**config.mk**
```make
export PLATFORM = asap7
export DESIGN_NAME = alu_arbiter
export DESIGN_NICKNAME = d
export VERILOG_FILES = /design/src/rtl/alu_arbiter.sv
export SDC_FILE = /design/constraint.sdc
export NUM_CORES = 1
export LEC_CHECK = 0
export CAP_MARGIN = 20
export CORE_ASPECT_RATIO = 0.9
export CORE_MARGIN = 2
export CORE_UTILIZATION = 56
export CORNER = BC
export DETAILED_ROUTE_END_ITERATION = 16
export DONT_BUFFER_PORTS = 1
export PLACE_DENSITY = 0.75
export SKIP_LAST_GASP = 1
export SLEW_MARGIN = 0
export SYNTH_ARGS = -nofsm -noshare
export SYNTH_HDL_FRONTEND = slang
export SYNTH_SLANG_ARGS = --single-unit
```
**constraint.sdc**
```tcl
# times in ps, capacitances in fF
create_clock -name clk -period 150 [get_ports clk]
set_clock_uncertainty 5 [all_clocks]
set_input_delay 30 -clock clk [delete_from_list [all_inputs] [get_ports clk]]
set_output_delay 30 -clock clk [all_outputs]
set_load 0.5 [all_outputs]
```
**src/rtl/alu_arbiter.sv**
```systemverilog
// Two-port arbiter in front of a shared 16-bit ALU: registers one request's operands onto the ALU,
// waits a settle cycle, and returns the captured result. Define ALU_ARB_RR_EN for round-robin arbitration.
module alu_arbiter #(
  parameter int DATA_LEN    = 16,
  parameter int ALU_SIG_LEN = 3
) (
  input  logic                   clk,
  input  logic                   reset,
  input  logic                   req0,
  input  logic                   req1,
  input  logic [ALU_SIG_LEN-1:0] op0,
  input  logic [ALU_SIG_LEN-1:0] op1,
  input  logic [DATA_LEN-1:0]    a0,
  input  logic [DATA_LEN-1:0]    b0,
  input  logic [DATA_LEN-1:0]    a1,
  input  logic [DATA_LEN-1:0]    b1,
  input  logic [DATA_LEN-1:0]    alu_out,
  input  logic                   alu_z,
  input  logic                   alu_finish,
  output logic [DATA_LEN-1:0]    alu_a,
  output logic [DATA_LEN-1:0]    alu_b,
  output logic [ALU_SIG_LEN-1:0] alu_sel,
  output logic                   gnt0,
  output logic                   gnt1,
  output logic                   rsp_valid0,
  output logic                   rsp_valid1,
  output logic [DATA_LEN-1:0]    rsp_data,
  output logic                   rsp_z,
  output logic                   busy,
  output logic                   halted
);

  typedef enum logic [1:0] {ST_IDLE, ST_DRIVE, ST_SETTLE, ST_DONE} state_t;

  // Parking the select guarantees the ALU sees a select edge on every issue.
  localparam logic [ALU_SIG_LEN-1:0] PARK_SEL = ALU_SIG_LEN'(3'b101);

  state_t                   r_state, w_state_nxt;
  logic [DATA_LEN-1:0]      r_alu_a, w_alu_a_nxt;
  logic [DATA_LEN-1:0]      r_alu_b, w_alu_b_nxt;
  logic [ALU_SIG_LEN-1:0]   r_alu_sel, w_alu_sel_nxt;
  logic [1:0]               r_gnt, w_gnt_nxt;
  logic [1:0]               r_rsp_valid, w_rsp_valid_nxt;
  logic [DATA_LEN-1:0]      r_rsp_data, w_rsp_data_nxt;
  logic                     r_rsp_z, w_rsp_z_nxt;
  logic                     r_last_grant, w_last_grant_nxt;
  logic                     r_halted, w_halted_nxt;
  logic                     w_any_req;
  logic                     w_win;

  assign w_any_req = req0 | req1;

`ifdef ALU_ARB_RR_EN
  assign w_win = (req0 && req1) ? ~r_last_grant : req1;
`else
  assign w_win = ~req0;
`endif

  always_comb begin
    // NOTE: every signal gets a default before the case so no path leaves one unassigned (no latches).
    w_state_nxt      = r_state;
    w_alu_a_nxt      = r_alu_a;
    w_alu_b_nxt      = r_alu_b;
    w_alu_sel_nxt    = r_alu_sel;
    w_gnt_nxt        = r_gnt;
    w_rsp_valid_nxt  = 2'b00;
    w_rsp_data_nxt   = r_rsp_data;
    w_rsp_z_nxt      = r_rsp_z;
    w_last_grant_nxt = r_last_grant;
    w_halted_nxt     = r_halted | alu_finish;

    case (r_state)
      ST_IDLE: begin
        w_alu_sel_nxt = PARK_SEL;
        if (w_any_req && !r_halted) begin
          w_alu_sel_nxt    = w_win ? op1 : op0;
          w_alu_a_nxt      = w_win ? a1  : a0;
          w_alu_b_nxt      = w_win ? b1  : b0;
          w_gnt_nxt        = w_win ? 2'b10 : 2'b01;
          w_last_grant_nxt = w_win;
          w_state_nxt      = ST_DRIVE;
        end
      end
      ST_DRIVE: w_state_nxt = ST_SETTLE;
      ST_SETTLE: begin
        w_rsp_data_nxt  = alu_out;
        w_rsp_z_nxt     = alu_z;
        w_rsp_valid_nxt = r_gnt;
        w_gnt_nxt       = 2'b00;
        w_alu_sel_nxt   = PARK_SEL;
        w_state_nxt     = ST_DONE;
      end
      // Requests are deliberately ignored here so a requester dropping on this edge is not re-granted.
      ST_DONE: w_state_nxt = ST_IDLE;
      default: w_state_nxt = ST_IDLE;
    endcase
  end

  always_ff @(posedge clk) begin
    if (reset) begin
      r_state      <= ST_IDLE;
      r_alu_a      <= '0;
      r_alu_b      <= '0;
      r_alu_sel    <= PARK_SEL;
      r_gnt        <= 2'b00;
      r_rsp_valid  <= 2'b00;
      r_rsp_data   <= '0;
      r_rsp_z      <= 1'b0;
      r_last_grant <= 1'b1;
      r_halted     <= 1'b0;
    end else begin
      // NOTE: non-blocking assignments so every register samples pre-edge values.
      r_state      <= w_state_nxt;
      r_alu_a      <= w_alu_a_nxt;
      r_alu_b      <= w_alu_b_nxt;
      r_alu_sel    <= w_alu_sel_nxt;
      r_gnt        <= w_gnt_nxt;
      r_rsp_valid  <= w_rsp_valid_nxt;
      r_rsp_data   <= w_rsp_data_nxt;
      r_rsp_z      <= w_rsp_z_nxt;
      r_last_grant <= w_last_grant_nxt;
      r_halted     <= w_halted_nxt;
    end
  end

  assign alu_a      = r_alu_a;
  assign alu_b      = r_alu_b;
  assign alu_sel    = r_alu_sel;
  assign gnt0       = r_gnt[0];
  assign gnt1       = r_gnt[1];
  assign rsp_valid0 = r_rsp_valid[0];
  assign rsp_valid1 = r_rsp_valid[1];
  assign rsp_data   = r_rsp_data;
  assign rsp_z      = r_rsp_z;
  assign busy       = (r_state != ST_IDLE);
  assign halted     = r_halted;

endmodule

```
==> impl_metrics.json, run 1 <==
{
  "status": "finished, violations left",
  "violations": "setup timing",
  "grt_start_max_net_pins": 37,
  "wl_um": 1090,
  "cp_slowest_stage_delay_ps": 43,
  "die_w_um": 13,
  "final_util": 0.677,
  "n_antenna_cell": 0,
  "syn_area_um2": 40.8,
  "slew-limit-headroom": 0.729,
  "initial_core_util": 0.585,
  "drtIter0Drc": 94,
  "cp_max_fo": 2,
  "worstMarginPinSlew_ps": 86.9,
  "route.vias.total": 3199,
  "cts_root_buf": "BUFx2",
  "clkTransAtPathRegs_ps": 21,
  "dieArea_um2": 157,
  "htree_levels": 3,
  "cts_buffers": 9,
  "gr-total-overflow": 0,
  "synth-simple-area-share": 0.136,
  "drc_errors": 0,
  "yosysWarnings": 1,
  "power_frac_seq": 0.459,
  "ys_ff_latch": 59,
  "grt_pass1_wl_um": 1590,
  "fmax_mhz": 6220,
  "switchingPower_uw": 404,
  "cts_buffer_depth": 2,
  "drive_gt1_frac": 0.447,
  "yosysSeqAreaShare": 0.421,
  "dp_slack_ps": -4.00,
  "cp.required_ps": 115,
  "cap_violations": 0,
  "crit_buf_inv": 2,
  "synth_cell_types": 20,
  "ir_worst_vdd_mv": 7.23,
  "slowest_stage": "DFFHQNx1",
  "final_antenna_net_count": 0,
  "drt_first_pass_iters": 3,
  "cpLargestDelayFamily": "flip-flops",
  "hpwlAfterDp_um": 815,
  "pin_count": 150,
  "setup_viol": 33,
  "critPathCaptureType": "primary output",
  "crit_type": "flop to primary output",
  "dp.cells": 380,
  "grt_pass1_vias": 2980,
  "p_sw_frac": 0.263,
  "worstPathArrival_ps": 126,
  "syn2layout_area_growth_pct": 15.7,
  "rsz0062_at_grt": "true",
  "io_buffers": 0,
  "die_h_um": 12.1,
  "p_total_uw": 1540,
  "start_kind": "flop",
  "path_cells": "AND2x6, BUFx6f, INVx2",
  "syn_inst": 336,
  "clock-sinks": 59,
  "min_period_ps": 161,
  "syn_area_per_cell_um2": 0.122,
  "cts_tree": "done",
  "globalplace.congestion": 0.550,
  "grtUsageTotal": 0.0791,
  "power_frac_comb": 0.259,
  "power_frac_clock": 0.282,
  "synth_top_cell_by_area": "DFFHQNx1",
  "min-delay-path-class": "input pin to flop",
  "wire_per_inst_um": 2.45,
  "slew_violations": 0,
  "p_leak_uw": 0.0295,
  "synth_comb_area_leader": "compound AO/OA/AOI/OAI gates",
  "powerDensity_nw_per_um2": 32500,
  "viasPerCell": 7.19,
  "p_int_uw": 1130,
  "synth_top_area_share": 0.421,
  "nets": 475,
  "syn_nets": 428,
  "clk_latency_ps": 43,
  "core_area_um2": 69.8,
  "hold_viol": 0,
  "instances_no_fill": 445,
  "rows": 29,
  "synth-xor-area-share": 0,
  "synth-adder-area-share": 0,
  "synth.area.top_cells": "DFFHQNx1 42%, OA211x2 14%, AO21x1 14%",
  "synth_compound_area_frac": 0.311,
  "finalCritPeriodShare": 1.07,
  "timing.final.ws_setup_ps": -10.8
}
## cells by family after synthesis
family / Yosys count
AOI/OAI and AO/OA: 125
DFF: 59
and+or+nand+nor: 62
buffers and inverters: 90
## flip-flops by register name, summed over array words and instances, names as in the netlist
register     cells
alu_b           16
rsp_data        16
alu_sel          3
halted           1
rsp_z            1
r_rsp_valid      2
r_state          2
alu_a           16
r_gnt            2
## power by group through the flow
stage	Combinational, uW	Clock (uW)	Sequential (uW)
3_5_place_dp	348	0	729
6_report	398	433	705
2_1_floorplan	319	0	727
5_1_grt	419	455	707
3_3_place_gp	345	0	728
4_1_cts	379	434	705
## per-stage QoR
stage                     setup TNS (ps)  instance area, um^2  hold slack (ps)
after floorplan                        0                 40.8             21.4
after global placement             -46.6                 41.6             22.2
after detailed placement           -98.2                 41.6             22.2
after CTS                           -329                 45.7          0.00261
after global routing                -320                 47.2         0.000930
final                               -224                 47.2            0.958
## synthesized netlist by cell type
| cell | n |
|---|---|
| OAI21x1 | 3 |
| AND3x1 | 1 |
| OR3x1 | 18 |
| BUFx6f | 3 |
| BUFx4f | 6 |
| AO21x1 | 65 |
| INVx1 | 61 |
| AO32x1 | 3 |
| OA21x2 | 3 |
| AOI22x1 | 2 |
| AND2x4 | 1 |
| OA211x2 | 49 |
| INVx3 | 1 |
| NAND2x2 | 1 |
| BUFx2 | 11 |
| OR2x2 | 2 |
| DFFHQNx1 | 59 |
| NOR2x1 | 4 |
| BUFx3 | 8 |
| AND2x2 | 35 |
## layout make-up
type | instances | area [um^2]
fillers | 382 | 22.5
inverters | 62 | 2.76
well taps | 58 | 1.69
clock buffers | 15 | 1.55
flip-flops and latches | 59 | 17.2
multi-input cells | 187 | 18.4
repair buffers | 64 | 5.60
## path summary, 6_finish.rpt
check / slack (ps) / startpoint / to / depth (start not counted)
max: -11 / r_state[0]$_SDFFE_PP0P_ / busy / 3
min: 1 / reset / alu_sel[0]$_SDFFE_PP1P_ / 3
max reg2reg: -11 / r_state[0]$_SDFFE_PP0P_ / alu_a[0]$_SDFFE_PP0P_ / 5
min reg2reg: 29 / r_gnt[1]$_SDFFE_PP0P_ / r_rsp_valid[1]$_SDFF_PP0_ / 1
## worst min-delay path, delay by kind of cell
| family | cells | cell delay (ps) |
|---|---|---|
| AO/OA/AOI/OAI | 1 | 8 |
| AND/OR/NAND/NOR | 1 | 11 |
| buffers and inverters | 1 | 13 |
## layout by cell type (no fill, tap or decap)
cell / instances
INVx2: 1
AND2x2: 34
AO32x1: 3
BUFx2: 54
BUFx3: 9
AOI22x1: 2
NAND2x2: 1
OA211x2: 49
BUFx6f: 11
DFFHQNx1: 59
INVx3: 1
BUFx12: 2
AND2x6: 1
OR2x2: 2
NOR2x1: 4
BUFx4f: 3
AND2x4: 1
INVx1: 60
OA21x2: 3
OR3x1: 18
AND3x4: 1
AO21x1: 65
OAI21x1: 3
## per-layer routing
layer  global-route usage  part of all wire  vias up  routed length [um]
M4                 0.0590              0.16       87                 177
M7                      0                 0        -                   0
M5                 0.0458             0.083        0                  90
M2                  0.142              0.32     1616                 352
M1                      -                 -     1215                   -
M6                      0                 0        0                   0
M3                  0.145              0.43      281                 470
## what timing repair did
action,in CTS,in global routing
endpoints found under the setup margin,24,54
resized for setup,3,9
hold endpoints to repair,26,14
setup buffers,4,1
hold buffers,29,14
cloned,0,2
pin swaps,1,1
(Power assumes the default switching activity.)
==> run 2: changes to the inputs <==
--- a/config.mk
+++ b/config.mk
@@ -5,7 +5,6 @@
 export SDC_FILE = /design/constraint.sdc
 export NUM_CORES = 1
 export LEC_CHECK = 0
-export CAP_MARGIN = 20
 export CORE_ASPECT_RATIO = 0.9
 export CORE_MARGIN = 2
 export CORE_UTILIZATION = 56
==> constraint.sdc (replaced) <==
# times in ps, capacitances in fF
create_clock -name clk -period 150 [get_ports clk]
set_clock_uncertainty 5 [all_clocks]
set_input_delay 7.5 -clock clk [delete_from_list [all_inputs] [get_ports clk]]
set_output_delay 7.5 -clock clk [all_outputs]
set_load 0.5 [all_outputs]
==> run 2 against run 1 <==
  * The run still ends with setup timing unresolved
  * Sequential cell count unchanged
  * Clock-buffer cell count did not move
  * Sequential share of layout area down 5.2 points
  * Non-clock buffer count grew 112
  * Core utilization up 11 points
  * First-iteration DRC count up 31%
  * Design area rose by 17%
  * Fmax is 3.3% higher
  * Critical path depth grew 3
  * Final cell count up 25%
==> impl_metrics.json, run 2 (same netlist as run 1, synthesis figures left out) <==
{
  "cts_buffer_depth": 2,
  "slew-limit-headroom": 0.673,
  "globalplace.congestion": 0.550,
  "slew_violations": 0,
  "syn2layout_area_growth_pct": 35.0,
  "power_frac_clock": 0.269,
  "gr-total-overflow": 0,
  "wire_per_inst_um": 2.30,
  "min_period_ps": 156,
  "r2r_start": "r_state[0]$_SDFFE_PP0P_",
  "p_leak_uw": 0.0340,
  "seqCellArea_um2": 17.2,
  "dieArea_um2": 157,
  "cts_root_buf": "BUFx2",
  "r2r_cells": 5,
  "clock-sinks": 59,
  "cts_buffers": 9,
  "violations": "setup timing",
  "htree_levels": 3,
  "drtIter0Drc": 123,
  "hpwlAfterDp_um": 815,
  "status": "finished, violations left",
  "core_area_um2": 69.8,
  "route.vias.total": 3776,
  "min-delay-path-class": "input pin to flop",
  "clk_latency_ps": 44,
  "final_cell_mix": "166 x BUFx2, 65 x AO21x1, 61 x INVx1",
  "io_buffers": 0,
  "crit_type": "input pin to flop",
  "r2r_slack_ps": 3,
  "drt-m2-wl_um": 369,
  "initial_core_util": 0.585,
  "p_sw_frac": 0.269,
  "fmax_mhz": 6420,
  "pin_count": 150,
  "multiInputGateArea_um2": 18.3,
  "die_w_um": 13,
  "critPathCaptureType": "flop",
  "worstMarginPinSlew_ps": 105,
  "fillers": 325,
  "power_frac_comb": 0.295,
  "timing.final.ws_setup_ps": -5.68,
  "mostFrequentLayoutCell": "BUFx2",
  "cts_tree": "done",
  "rows": 29,
  "start_kind": "input pin",
  "powerDensity_nw_per_um2": 29400,
  "wl_um": 1280,
  "rsz0062_at_grt": "true",
  "whs_path_depth": 4,
  "wl_m3_um": 581,
  "hold-worst-slack_ps": 1.51,
  "hold_viol": 0,
  "grt_pass1_vias": 3402,
  "drc_errors": 0,
  "ir_worst_vdd_mv": 7.56,
  "routed-wl-m4_um": 218,
  "cp_max_fo": 37,
  "power_frac_seq": 0.436,
  "p_int_uw": 1180,
  "hp-start": "a0[15]",
  "drt_first_pass_iters": 3,
  "cp.required_ps": 188,
  "final_antenna_net_count": 0,
  "clkTransAtPathRegs_ps": 23,
  "setup_viol": 2,
  "min_to": "alu_a[15]$_SDFFE_PP0P_",
  "grt_pass1_wl_um": 1720,
  "rr_endpoint": "rsp_data[6]$_SDFFE_PP0P_",
  "switchingPower_uw": 435,
  "nets": 587,
  "drive_gt1_frac": 0.567,
  "grt_start_max_net_pins": 38,
  "worstPathArrival_ps": 193,
  "p_total_uw": 1620,
  "die_h_um": 12.1,
  "grtUsageTotal": 0.0851,
  "cap_violations": 0,
  "n_antenna_cell": 0,
  "finalCritPeriodShare": 1.04,
  "viasPerCell": 6.78
}
==> run 2: worst max-delay path by stage <==
stage / start / to / slack [ps]
2_1_floorplan: r_state[0]$_SDFFE_PP0P_ / alu_a[14]$_SDFFE_PP0P_ / 9
3_3_place_gp: r_state[0]$_SDFFE_PP0P_ / alu_b[2]$_SDFFE_PP0P_ / -2
3_5_place_dp: r_state[0]$_SDFFE_PP0P_ / alu_a[0]$_SDFFE_PP0P_ / -4
4_1_cts: r_state[1]$_SDFFE_PP0P_ / busy / 3
5_1_grt: r_state[0]$_SDFFE_PP0P_ / busy / -1
6_report: req0 / alu_a[8]$_SDFFE_PP0P_ / -6
==> run 2: layer usage <==
layer	global-route usage	up-vias	share of wire
M5	0.0455	0	0.087
M1	-	1439	-
M6	0	0	0
M2	0.146	1864	0.29
M7	0	-	0
M3	0.166	379	0.45
M4	0.0616	94	0.17
==> run 2: cell type report <==
type / count / share of cell area
timing repair buffer: 176 / 0.248
inverter: 62 / 0.0500
clock buffer: 15 / 0.0280
multi-input combinational: 187 / 0.331
tap: 58 / 0.0307
sequential: 59 / 0.312
==> run 2: worst max-delay path, stage by stage <==
cell and delay [ps]:
BUFx2 43, INVx4 38, AO21x1 29, BUFx2 14, BUFx2 13, OA211x2 21
==> run 2: timing repair <==
item,4_1_cts,5_1_grt
cloned,0,0
resized for setup,1,1
hold endpoints to repair,59,38
endpoints found under the setup margin,24,6
pin swaps,1,1
setup buffers,4,2
hold buffers,101,55
==> run 2: per-stage QoR <==
stage | TNS [ps] | util | instances | area, um^2 | worst slack [ps]
finish | -9.59 | 0.790 | 557 | 55.1 | -5.68
global route | -1.47 | 0.790 | 557 | 55.1 | -1.47
CTS | 0 | 0.730 | 500 | 50.9 | 2.72
detailed placement | -98.2 | 0.596 | 380 | 41.6 | -4.00
global placement | -46.6 | 0.596 | 380 | 41.6 | -2.41
floorplan | 0 | - | 336 | 40.8 | 8.60
==> run 2: power by group through the flow <==
stage                     logic, uW  clock network (uW)  registers (uW)
final                           478                 435             706
after global routing            498                 453             708
after CTS                       435                 434             705
after detailed placement        348                   0             729
after global placement          345                   0             728
after floorplan                 319                   0             727
